==> config.mk <==
export PLATFORM = asap7
export DESIGN_NAME = fp_align_unpack_flat
export DESIGN_NICKNAME = d
export VERILOG_FILES = /design/src/rtl/fp_align_unpack_if.sv /design/src/rtl/fp_align_unpack.sv /design/src/flat_wrapper.sv
export SDC_FILE = /design/constraint.sdc
export NUM_CORES = 1
export LEC_CHECK = 0
export BUFFER_PORTS_ARGS = -buffer_cell BUFx4_ASAP7_75t_R
export CORE_ASPECT_RATIO = 1.2
export CORE_MARGIN = 1.5
export CORE_UTILIZATION = 55
export CORNER = BC
export DETAILED_ROUTE_END_ITERATION = 10
export GPL_TIMING_DRIVEN = 0
export PLACE_DENSITY = 0.79
export REMOVE_ABC_BUFFERS = 1
export SLEW_MARGIN = 20
export SYNTH_ARGS = -nofsm -noshare
export SYNTH_HDL_FRONTEND = slang
export SYNTH_SLANG_ARGS = --single-unit
export TNS_END_PERCENT = 1
==> constraint.sdc <==
# times in ps, capacitances in fF
create_clock -name i_clk -period 480 [get_ports i_clk]
set_input_delay 48 -clock i_clk [delete_from_list [all_inputs] [get_ports i_clk]]
set_output_delay 48 -clock i_clk [all_outputs]
set_load 1 [all_outputs]
==> src/rtl/fp_align_unpack_if.sv <==
// -----------------------------------------------------------------------------
// fp_align_unpack_if
// Bus between the FP add/sub front end and its neighbours.
//   Input side : in_valid / in_ready handshake carrying operands a and b.
//   Output side: out_valid / out_ready handshake carrying the aligned pair
//                (mant_l, mant_s, sticky), common exponent, signs, swap flag
//                and the exception flag.
// Modports:
//   master - the producer/consumer surrounding the block (drives operands,
//            out_ready)
//   slave  - fp_align_unpack itself
// -----------------------------------------------------------------------------
interface fp_align_unpack_if;
    logic        in_valid;
    logic        in_ready;
    logic [31:0] a;
    logic [31:0] b;
    logic        out_valid;
    logic        out_ready;
    logic        sign_l;
    logic        sign_s;
    logic        swapped;
    logic [7:0]  exp_out;
    logic [23:0] mant_l;
    logic [23:0] mant_s;
    logic        sticky;
    logic        exception1;

    modport master (
        output in_valid, a, b, out_ready,
        input  in_ready, out_valid, sign_l, sign_s, swapped, exp_out,
               mant_l, mant_s, sticky, exception1
    );

    modport slave (
        input  in_valid, a, b, out_ready,
        output in_ready, out_valid, sign_l, sign_s, swapped, exp_out,
               mant_l, mant_s, sticky, exception1
    );
endinterface

==> src/rtl/fp_align_unpack.sv <==
// -----------------------------------------------------------------------------
// fp_align_unpack
// Front end of the single-precision add/sub datapath. Captures an operand
// pair, unpacks it, orders the operands by magnitude and right-aligns the
// smaller mantissa one bit per cycle while accumulating a sticky bit.
// Ports:
//   i_clk    - rising-edge clock
//   i_rst_n  - synchronous active-low reset
//   bus      - fp_align_unpack_if.slave (operand and result handshakes)
// -----------------------------------------------------------------------------
module fp_align_unpack (
    input  logic                 i_clk,
    input  logic                 i_rst_n,
    fp_align_unpack_if.slave     bus
);

    typedef enum logic [1:0] {
        IDLE   = 2'd0,
        UNPACK = 2'd1,
        SHIFT  = 2'd2,
        DONE   = 2'd3
    } state_t;

    // NaN/Inf or denormal operand
    function automatic logic is_exc(input logic [7:0] e, input logic [22:0] f);
        return (e == 8'hFF) || ((e == 8'h00) && (f != 23'd0));
    endfunction

    // Mantissa with hidden bit; zero/denormal exponents get hidden bit 0
    function automatic logic [23:0] mant_of(input logic [7:0] e, input logic [22:0] f);
        return {(e != 8'h00), f};
    endfunction

    state_t      r_state;
    state_t      w_state_nxt;

    logic [31:0] r_a;
    logic [31:0] r_b;
    logic [4:0]  r_cnt;
    logic        r_out_valid;
    logic        r_sign_l;
    logic        r_sign_s;
    logic        r_swapped;
    logic [7:0]  r_exp_out;
    logic [23:0] r_mant_l;
    logic [23:0] r_mant_s;
    logic        r_sticky;
    logic        r_exception1;

    logic        w_accept;
    logic        w_unpack;
    logic        w_shift;
    logic        w_release;

    logic        w_exc;
    logic        w_a_larger;
    logic [7:0]  w_exp_l;
    logic [7:0]  w_exp_s;
    logic [7:0]  w_diff;
    logic [4:0]  w_n;
    logic [23:0] w_mant_a;
    logic [23:0] w_mant_b;

    // Unpack view of the captured operands
    assign w_mant_a   = mant_of(r_a[30:23], r_a[22:0]);
    assign w_mant_b   = mant_of(r_b[30:23], r_b[22:0]);
    assign w_exc      = is_exc(r_a[30:23], r_a[22:0]) || is_exc(r_b[30:23], r_b[22:0]);
    // Exponent sits above the fraction, so comparing {exp,frac} orders by
    // exponent first and mantissa second; ties keep A as the larger operand.
    assign w_a_larger = (r_a[30:0] >= r_b[30:0]);
    assign w_exp_l    = w_a_larger ? r_a[30:23] : r_b[30:23];
    assign w_exp_s    = w_a_larger ? r_b[30:23] : r_a[30:23];
    // Ordering first guarantees exp_l >= exp_s, so this never wraps
    assign w_diff     = w_exp_l - w_exp_s;
    // Beyond 25 shifts the result is the same (all bits into sticky)
    assign w_n        = (w_diff > 8'd25) ? 5'd25 : w_diff[4:0];

    // State register
    always_ff @(posedge i_clk) begin
        if (!i_rst_n) begin
            r_state <= IDLE;
        end else begin
            r_state <= w_state_nxt;
        end
    end

    // Next-state logic
    always_comb begin
        w_state_nxt = r_state;
        case (r_state)
            IDLE: begin
                if (bus.in_valid) begin
                    w_state_nxt = UNPACK;
                end else begin
                    w_state_nxt = IDLE;
                end
            end
            UNPACK: begin
                if (w_exc || (w_n == 5'd0)) begin
                    w_state_nxt = DONE;
                end else begin
                    w_state_nxt = SHIFT;
                end
            end
            SHIFT: begin
                if (r_cnt <= 5'd1) begin
                    w_state_nxt = DONE;
                end else begin
                    w_state_nxt = SHIFT;
                end
            end
            DONE: begin
                if (bus.out_ready) begin
                    w_state_nxt = IDLE;
                end else begin
                    w_state_nxt = DONE;
                end
            end
            default: w_state_nxt = IDLE;
        endcase
    end

    // Datapath control strobes decoded from the state
    always_comb begin
        w_accept  = 1'b0;
        w_unpack  = 1'b0;
        w_shift   = 1'b0;
        w_release = 1'b0;
        case (r_state)
            IDLE:    w_accept  = bus.in_valid;
            UNPACK:  w_unpack  = 1'b1;
            SHIFT:   w_shift   = 1'b1;
            DONE:    w_release = bus.out_ready;
            default: w_accept  = 1'b0;
        endcase
    end

    // Operand capture, unpack/order, serial alignment and result handshake
    always_ff @(posedge i_clk) begin
        if (!i_rst_n) begin
            r_a          <= 32'd0;
            r_b          <= 32'd0;
            r_cnt        <= 5'd0;
            r_out_valid  <= 1'b0;
            r_sign_l     <= 1'b0;
            r_sign_s     <= 1'b0;
            r_swapped    <= 1'b0;
            r_exp_out    <= 8'd0;
            r_mant_l     <= 24'd0;
            r_mant_s     <= 24'd0;
            r_sticky     <= 1'b0;
            r_exception1 <= 1'b0;
        end else begin
            if (w_accept) begin
                r_a <= bus.a;
                r_b <= bus.b;
            end
            if (w_unpack) begin
                r_sign_l     <= w_a_larger ? r_a[31] : r_b[31];
                r_sign_s     <= w_a_larger ? r_b[31] : r_a[31];
                r_swapped    <= ~w_a_larger;
                r_cnt        <= w_n;
                r_sticky     <= 1'b0;
                r_exception1 <= w_exc;
                if (w_exc) begin
                    r_exp_out <= 8'hFF;
                    r_mant_l  <= 24'd0;
                    r_mant_s  <= 24'd0;
                end else begin
                    r_exp_out <= w_exp_l;
                    r_mant_l  <= w_a_larger ? w_mant_a : w_mant_b;
                    r_mant_s  <= w_a_larger ? w_mant_b : w_mant_a;
                end
                if (w_exc || (w_n == 5'd0)) begin
                    r_out_valid <= 1'b1;
                end
            end else if (w_shift) begin
                r_mant_s <= {1'b0, r_mant_s[23:1]};
                r_sticky <= r_sticky | r_mant_s[0];
                r_cnt    <= r_cnt - 5'd1;
                if (r_cnt <= 5'd1) begin
                    r_out_valid <= 1'b1;
                end
            end
            if (w_release) begin
                r_out_valid <= 1'b0;
            end
        end
    end

    assign bus.in_ready   = (r_state == IDLE);
    assign bus.out_valid  = r_out_valid;
    assign bus.sign_l     = r_sign_l;
    assign bus.sign_s     = r_sign_s;
    assign bus.swapped    = r_swapped;
    assign bus.exp_out    = r_exp_out;
    assign bus.mant_l     = r_mant_l;
    assign bus.mant_s     = r_mant_s;
    assign bus.sticky     = r_sticky;
    assign bus.exception1 = r_exception1;

endmodule
==> src/flat_wrapper.sv <==
// flat-port wrapper written by rule: the top's interface ports become plain ports
module fp_align_unpack_flat 
  (i_clk, i_rst_n, bus_in_valid, bus_a, bus_b, bus_out_ready, bus_in_ready, bus_out_valid, bus_sign_l, bus_sign_s, bus_swapped, bus_exp_out, bus_mant_l, bus_mant_s, bus_sticky, bus_exception1);
  fp_align_unpack_if bus_i ();
  input  logic i_clk;
  input  logic i_rst_n;
  input wire logic [$bits(bus_i.in_valid)-1:0] bus_in_valid;
  input wire logic [$bits(bus_i.a)-1:0] bus_a;
  input wire logic [$bits(bus_i.b)-1:0] bus_b;
  input wire logic [$bits(bus_i.out_ready)-1:0] bus_out_ready;
  output wire logic [$bits(bus_i.in_ready)-1:0] bus_in_ready;
  output wire logic [$bits(bus_i.out_valid)-1:0] bus_out_valid;
  output wire logic [$bits(bus_i.sign_l)-1:0] bus_sign_l;
  output wire logic [$bits(bus_i.sign_s)-1:0] bus_sign_s;
  output wire logic [$bits(bus_i.swapped)-1:0] bus_swapped;
  output wire logic [$bits(bus_i.exp_out)-1:0] bus_exp_out;
  output wire logic [$bits(bus_i.mant_l)-1:0] bus_mant_l;
  output wire logic [$bits(bus_i.mant_s)-1:0] bus_mant_s;
  output wire logic [$bits(bus_i.sticky)-1:0] bus_sticky;
  output wire logic [$bits(bus_i.exception1)-1:0] bus_exception1;
  assign bus_i.in_valid = bus_in_valid;
  assign bus_i.a = bus_a;
  assign bus_i.b = bus_b;
  assign bus_i.out_ready = bus_out_ready;
  assign bus_in_ready = bus_i.in_ready;
  assign bus_out_valid = bus_i.out_valid;
  assign bus_sign_l = bus_i.sign_l;
  assign bus_sign_s = bus_i.sign_s;
  assign bus_swapped = bus_i.swapped;
  assign bus_exp_out = bus_i.exp_out;
  assign bus_mant_l = bus_i.mant_l;
  assign bus_mant_s = bus_i.mant_s;
  assign bus_sticky = bus_i.sticky;
  assign bus_exception1 = bus_i.exception1;
  fp_align_unpack u_core (.i_clk(i_clk), .i_rst_n(i_rst_n), .bus(bus_i));
endmodule
# Yosys cells after proc, flatten, opt, wreduce, memory -nomap -nowiden
# Index checks and enable logic that the tools add are counted.
dict set report word_totals {
  register_bits 133
  output_inout_bits 63
  elab_cells 73
}
dict set report op_classes {
  add_sub_neg 2
  order_cmp 3
  eq_ne 6
  n_mux 27
  bitwise_logic 3
  reduce_logical 19
}
# cell n
set op_table {}
lappend op_table {{2-to-1 mux 24 bit} 6}
lappend op_table {{nonzero test 23 bit} 2}
lappend op_table {{>= comparator 31 bit} 1}
lappend op_table {{2-to-1 mux 8 bit} 3}
lappend op_table {{equality test 8 bit, second input constant} 2}
lappend op_table {{logical NOT 8 bit} 2}
lappend op_table {{nonzero test 8 bit} 2}
lappend op_table {{2-to-1 mux 5 bit} 3}
lappend op_table {{2-to-1 mux 1 bit} 13}
lappend op_table {{> comparator 8 x 5 -> 1 bit, second input constant} 1}
lappend op_table {{case mux 2 bit (4 select lines)} 1}
lappend op_table {{subtractor 8 bit} 1}
lappend op_table {{<= comparator 5 x 1 -> 1 bit, second input constant} 1}
lappend op_table {{logical NOT 5 bit} 1}
lappend op_table {{subtractor 5 x 1 -> 5 bit, second input constant} 1}
lappend op_table {{equality test 2 bit, second input constant} 2}
lappend op_table {{logical OR 1 bit} 4}
lappend op_table {{nonzero test 2 bit} 2}
lappend op_table {{OR reduction 2 bit} 2}
lappend op_table {{AND reduction 3 bit} 1}
lappend op_table {{equality test 2 x 1 -> 1 bit, second input constant} 1}
lappend op_table {{logical AND 1 bit} 2}
lappend op_table {{logical NOT 2 bit} 1}
lappend op_table {{2-to-1 mux 2 bit} 1}
lappend op_table {{3 further kinds} 4}

# Depth between registers and ports, before layout
dict set report depth {
  word_depth 9
  mapped_depth 14
}

# Worst setup path before layout
# Ideal clock, no wire load.
dict set report synth_timing {
  kind {register -> register}
  start {reg u_core.r_b[28]}
  end {reg u_core.r_cnt[2]}
  setup_time_ps 15.0
  arrival_ps 334.3
  t_required_ps 465.0
  setup_slack_ps 130.6
  stages_incl_launch_ff 14
  n_path_buf 1
  synth_period_minus_slack_ps 349.4
  cell_sequence {DFFHQNx1 > BUFx3 > XNOR2x1 > AND2x2 > AND3x1 > AND2x2 > AND4x1 > AOI211x1 > OA211x2 > OR4x1 > OA21x2 > XOR2x2 > AND5x1 > OA21x2}
}
dict set report synth_via {
  elab_chain_cells 6
}
# element line_no
set synth_lines {}
lappend synth_lines {{from (decl)} fp_align_unpack.sv:38} ;# logic [31:0] r_b;
lappend synth_lines {{from (signal assigned)} fp_align_unpack.sv:156} ;# r_b <= bus.b;
lappend synth_lines {{>= comparator 31 bit} fp_align_unpack.sv:70} ;# assign w_a_larger = (r_a[30:0] >= r_b[30:0]);
lappend synth_lines {{2-to-1 mux 8 bit (on tied branches)} {fp_align_unpack.sv:71, fp_align_unpack.sv:72}}
lappend synth_lines {{subtractor 8 bit *} fp_align_unpack.sv:74} ;# assign w_diff = w_exp_l - w_exp_s;
lappend synth_lines {{> comparator 8 x 5 -> 1 bit} fp_align_unpack.sv:76} ;# assign w_n = (w_diff > 8'd25) ? 5'd25 : w_diff[4:0];
lappend synth_lines {{2-to-1 mux 5 bit *} fp_align_unpack.sv:76}
lappend synth_lines {{2-to-1 mux 5 bit *} fp_align_unpack.sv:158} ;# if (w_unpack) begin
lappend synth_lines {{to (signal assigned)} fp_align_unpack.sv:162} ;# r_cnt <= w_n;
lappend synth_lines {{to (signal assigned)} fp_align_unpack.sv:180} ;# r_cnt <= r_cnt - 5'd1;
lappend synth_lines {{to (decl)} fp_align_unpack.sv:39} ;# logic [4:0] r_cnt;
# Every way passes the cells marked *; elsewhere a longest branch is shown, timed or not.
# A chain may end at the register's enable or synchronous reset.

# Worst setup path after layout
dict set report layout_timing {
  start {reg u_core.r_b[25]}
  end {reg u_core.r_cnt[2]}
}
# The elaborated chain is that of the path after synthesis.

==> report_table.html <==
<table>
<tr><th>Metric</th><th>Value</th></tr>
<tr><th colspan="2">STA</th></tr>
<tr><td>Final setup violation count</td><td>0</td></tr>
<tr><td>Measured slew at the worst slew-check pin</td><td>198 ps</td></tr>
<tr><td>RSZ-0062 raised after global routing</td><td>no</td></tr>
<tr><td>Minimum clock period after layout</td><td>435 ps</td></tr>
<tr><td>Number of slew-limit violations in the final report</td><td>0</td></tr>
<tr><td>Worst Clk Skew</td><td>7.40 ps</td></tr>
<tr><td>Rel. slew slack</td><td>38.2%</td></tr>
<tr><td>Top achievable clock speed</td><td>2300 MHz</td></tr>
<tr><td>Final period util</td><td>90.6%</td></tr>
<tr><td>Final hold slack</td><td>7.52 ps</td></tr>
<tr><td>Number of hold violations in the final report</td><td>0</td></tr>
<tr><th colspan="2">Global routing</th></tr>
<tr><td>First-pass GRT wire length</td><td>4060 um</td></tr>
<tr><td>Maximum number of pins on one net before global-route repair</td><td>106</td></tr>
<tr><td>Overflow left after global routing</td><td>0</td></tr>
<tr><td>Global-route usage over all layers</td><td>10.7%</td></tr>
<tr><td>Via count of the first global-routing pass</td><td>8,079</td></tr>
<tr><th colspan="2">Clock network</th></tr>
<tr><td>Clock tree from TritonCTS</td><td>done</td></tr>
<tr><td>Sink Count</td><td>133</td></tr>
<tr><td>Number of buffers added by the clock tree synthesis step</td><td>17</td></tr>
<tr><td>Setup bufs post-CTS</td><td>0</td></tr>
<tr><td>CTS-repair resized insts</td><td>0</td></tr>
<tr><td>H-tree levels</td><td>4</td></tr>
<tr><td>Buffer cell driving the clock tree root</td><td>BUFx4_ASAP7_75t_R</td></tr>
<tr><td>Cts-stage hold buffer count</td><td>0</td></tr>
<tr><td>Clock transition at the registers of the reported paths</td><td>13 ps</td></tr>
<tr><td>Latest clock arrival within the worst-skew pair</td><td>65 ps</td></tr>
<tr><td>Worst-case clock buffer depth</td><td>2</td></tr>
<tr><th colspan="2">Setup path</th></tr>
<tr><td>Critical path class</td><td>reg2reg</td></tr>
<tr><td>Crit path launch type</td><td>register</td></tr>
<tr><td>Top delay family on crit path</td><td>simple AND/OR/NAND/NOR gates</td></tr>
<tr><td>Critical path required time</td><td>532 ps</td></tr>
<tr><td>Arr. time, crit path</td><td>487 ps</td></tr>
<tr><td>Cell-by-cell trace of the critical path</td><td>XNOR2x1, AND2x4, AND4x1, AND2x2, AND4x1, AOI211x1, BUFx6f, OA211x2, OR4x1, OA21x2, XOR2x2, AND5x1, OA21x2</td></tr>
<tr><td>Slowest cell on the critical path</td><td>DFFHQNx1_ASAP7_75t_R</td></tr>
<tr><td>Worst setup EP type</td><td>register</td></tr>
<tr><td>Maximum single-stage delay on the critical path</td><td>61 ps</td></tr>
<tr><td>Critical path buffers and inverters</td><td>1</td></tr>
<tr><td>CP Max Fanout</td><td>12</td></tr>
<tr><th colspan="2">Detailed routing</th></tr>
<tr><td>First-pass iteration count of the detailed router</td><td>4</td></tr>
<tr><td>M3 WL post-DR</td><td>1270 um</td></tr>
<tr><td>Routed Antenna Nets</td><td>0</td></tr>
<tr><td>Drt initial violations</td><td>227</td></tr>
<tr><td>Routed wirelength normalized by instance count</td><td>2.34 um</td></tr>
<tr><td>Amount of wire on M4 after detailed routing</td><td>320 um</td></tr>
<tr><td>Total number of vias</td><td>8,769</td></tr>
<tr><td>Residual DRC count</td><td>0</td></tr>
<tr><td>M2 routed wirelength after detailed routing</td><td>900 um</td></tr>
<tr><td>Routed wire length</td><td>2590 um</td></tr>
<tr><td>Average vias per placed instance</td><td>7.92</td></tr>
<tr><th colspan="2">Layout</th></tr>
<tr><td>Finished Cell Area</td><td>129 um^2</td></tr>
<tr><td>Area growth from synthesis to final layout</td><td>17.1%</td></tr>
<tr><td>Number of nets at the end of the flow</td><td>1,051</td></tr>
<tr><td>Proportion of layout cells with a drive suffix above 1</td><td>36.5%</td></tr>
<tr><td>Diode insertion count for antenna repair</td><td>0</td></tr>
<tr><th colspan="2">Die</th></tr>
<tr><td>Initial Util</td><td>56.5%</td></tr>
<tr><td>Horizontal extent of the die</td><td>15.9 um</td></tr>
<tr><td>Placement Rows</td><td>56</td></tr>
<tr><td>Overall die area</td><td>294 um^2</td></tr>
<tr><td>Area of the core region</td><td>194 um^2</td></tr>
<tr><td>DIE HEIGHT</td><td>18.5 um</td></tr>
<tr><td>Io pins</td><td>131</td></tr>
<tr><th colspan="2">Synthesis</th></tr>
<tr><td>Async S/R FF share, synth</td><td>0%</td></tr>
<tr><td>Post-synthesis cell type with the largest combined area</td><td>DFFHQNx1_ASAP7_75t_R</td></tr>
<tr><td>Syn_area_per_cell</td><td>0.122 um^2</td></tr>
<tr><td>Commonest cells post-synth</td><td>133 x DFFHQNx1_ASAP7_75t_R, 132 x NAND2x1_ASAP7_75t_R, 128 x INVx1_ASAP7_75t_R, 102 x OA211x2_ASAP7_75t_R, 73 x BUFx2_ASAP7_75t_R</td></tr>
<tr><td>Synthesized flop and latch total</td><td>133</td></tr>
<tr><td>Cell area after synthesis</td><td>110 um^2</td></tr>
<tr><td>Share of the synthesized area in the top cell type</td><td>35.3%</td></tr>
<tr><td>Top cells by area in the synthesized netlist</td><td>DFFHQNx1_ASAP7_75t_R 35%, OA211x2_ASAP7_75t_R 11%, NAND2x1_ASAP7_75t_R 11%, AO21x1_ASAP7_75t_R 5.7%, INVx1_ASAP7_75t_R 5.1%</td></tr>
<tr><td>Number of warnings reported in the yosys synthesis log</td><td>1</td></tr>
<tr><td>Synthesized instance count</td><td>902</td></tr>
<tr><td>Portion of the post-synthesis area used by sequential elements</td><td>35.3%</td></tr>
<tr><td>Most repeated cell in the gate-level netlist after synthesis</td><td>DFFHQNx1_ASAP7_75t_R</td></tr>
<tr><td>Primary FF master, synth</td><td>DFFHQNx1_ASAP7_75t_R</td></tr>
<tr><td>Count of unique library cells instantiated by Yosys</td><td>36</td></tr>
<tr><th colspan="2">Place</th></tr>
<tr><td>Estimated wirelength of the detail-placed design</td><td>1780 um</td></tr>
<tr><td>Routability congestion estimate</td><td>0.544</td></tr>
<tr><td>Port Buffers</td><td>130</td></tr>
<tr><td>Total placed instance area</td><td>122 um^2</td></tr>
<tr><th colspan="2">Power</th></tr>
<tr><td>Max IR drop VDD</td><td>5.30 mV</td></tr>
<tr><td>Power density cells</td><td>19,600 nW/um^2</td></tr>
<tr><td>Leakage Power</td><td>83.7 nW</td></tr>
<tr><th colspan="2">Hold path</th></tr>
<tr><td>Class of the tightest hold or removal check</td><td>in2reg</td></tr>
<tr><th colspan="2">Run</th></tr>
<tr><td>Max-capacitance violation count</td><td>0</td></tr>
<tr><th colspan="2">Status</th></tr>
<tr><td>Status</td><td>completed</td></tr>
</table>
==> cell usage in the layout, fill, tap and decap left out, drive strengths merged <==
| master | n |
|---|---|
| BUF | 168 |
| DFFHQN | 133 |
| NAND2 | 132 |
| INV | 131 |
| OA211 | 102 |
| AO21 | 72 |
| AO32 | 45 |
| OR3 | 28 |
| AND2 | 27 |
| OA21 | 17 |
| XOR2 | 13 |
| AND4 | 13 |
| XNOR2 | 12 |
| AND5 | 11 |
| AND3 | 11 |
| AO22 | 11 |
| AO221 | 9 |
| OR4 | 6 |
| NOR2 | 6 |
| MAJ | 6 |
| AOI22 | 6 |
| OR2 | 6 |
| OAI21 | 5 |
| AOI21 | 4 |
| OR5 | 3 |
| OA22 | 3 |
| OAI22 | 3 |
| AO211 | 3 |
| AO222 | 3 |
| OA222 | 2 |
| AOI211 | 2 |
| OA33 | 1 |
| NOR3 | 1 |
==> state kept, by name (all words and copies together), names as in the netlist <==
register / cells
u_core.bus.sign_l: 1
u_core.bus.sticky: 1
u_core.bus.mant_s: 24
u_core.r_b: 32
u_core.bus.exp_out: 8
u_core.bus.mant_l: 24
u_core.r_a: 32
u_core.bus.swapped: 1
u_core.bus.sign_s: 1
u_core.bus.out_valid: 1
u_core.bus.exception1: 1
u_core.r_state: 2
u_core.r_cnt: 5
==> per-stage QoR <==
stage / TNS, ps / setup slack [ps] / power (W) / std cells / utilization, %
floorplan: -4043 / -211 / 0.00184 / 823 / -
global placement: -9961 / -308 / 0.00215 / 1065 / 62.0
detailed placement: -8.23 / -8.23 / 0.00203 / 1075 / 63.0
CTS: 0 / 48.7 / 0.00252 / 1107 / 66.2
global route: 0 / 34.3 / 0.00260 / 1107 / 66.2
finish: 0 / 45.1 / 0.00252 / 1107 / 66.2
==> worst paths after layout <==
check | start | endpoint | slack (ps) | depth (start not counted)
setup / recovery | u_core.r_b[25]$_SDFFE_PN0P_ | u_core.r_cnt[2]$_SDFFE_PN0P_ | 45 | 13
hold reg to reg | u_core.bus.sign_s$_SDFFE_PN0P_ | u_core.bus.sign_s$_SDFFE_PN0P_ | 42 | 1
setup reg to reg | u_core.r_b[25]$_SDFFE_PN0P_ | u_core.r_cnt[2]$_SDFFE_PN0P_ | 45 | 13
hold / removal | bus_b[12] | u_core.r_b[12]$_SDFFE_PN0P_ | 8 | 2
==> routing by layer <==
layer / vias up / part of all wire (%) / global-route usage, %
M1: 3337 / - / -
M2: 4695 / 35 / 23.7
M3: 630 / 49 / 21.2
M4: 107 / 12 / 4.13
M5: 0 / 3.9 / 3.49
M6: 0 / 0 / 0
M7: - / 0 / 0
==> where the power goes <==
part,internal [W],total [W],switching [W]
registers,0.000606,0.000720,0.000114
logic,0.000678,0.00129,0.000614
clock network,0.000336,0.000510,0.000174
==> cell families (layout without fill, tap and decap cells) <==
group	count (synthesis)	after routing	share of synthesized area, %
adder cells (fa/ha/maj)	6	6	0.717
AND/OR/NAND/NOR	244	244	20.2
AO/OA/AOI/OAI	287	288	29.7
flip-flops	133	133	35.3
XOR/XNOR	25	25	3.70
buffers and inverters	207	299	10.4
==> layout make-up <==
class | count | area [um^2]
Sequential cell | 133 | 38.8
Inverter | 128 | 5.60
Timing Repair Buffer | 140 | 15.1
Tap cell | 112 | 3.27
Clock inverter | 3 | 0.219
Fill cell | 1039 | 65.7
Multi-Input combinational cell | 563 | 59.9
Clock buffer | 28 | 5.76
Power figures use the tool's default switching activity.
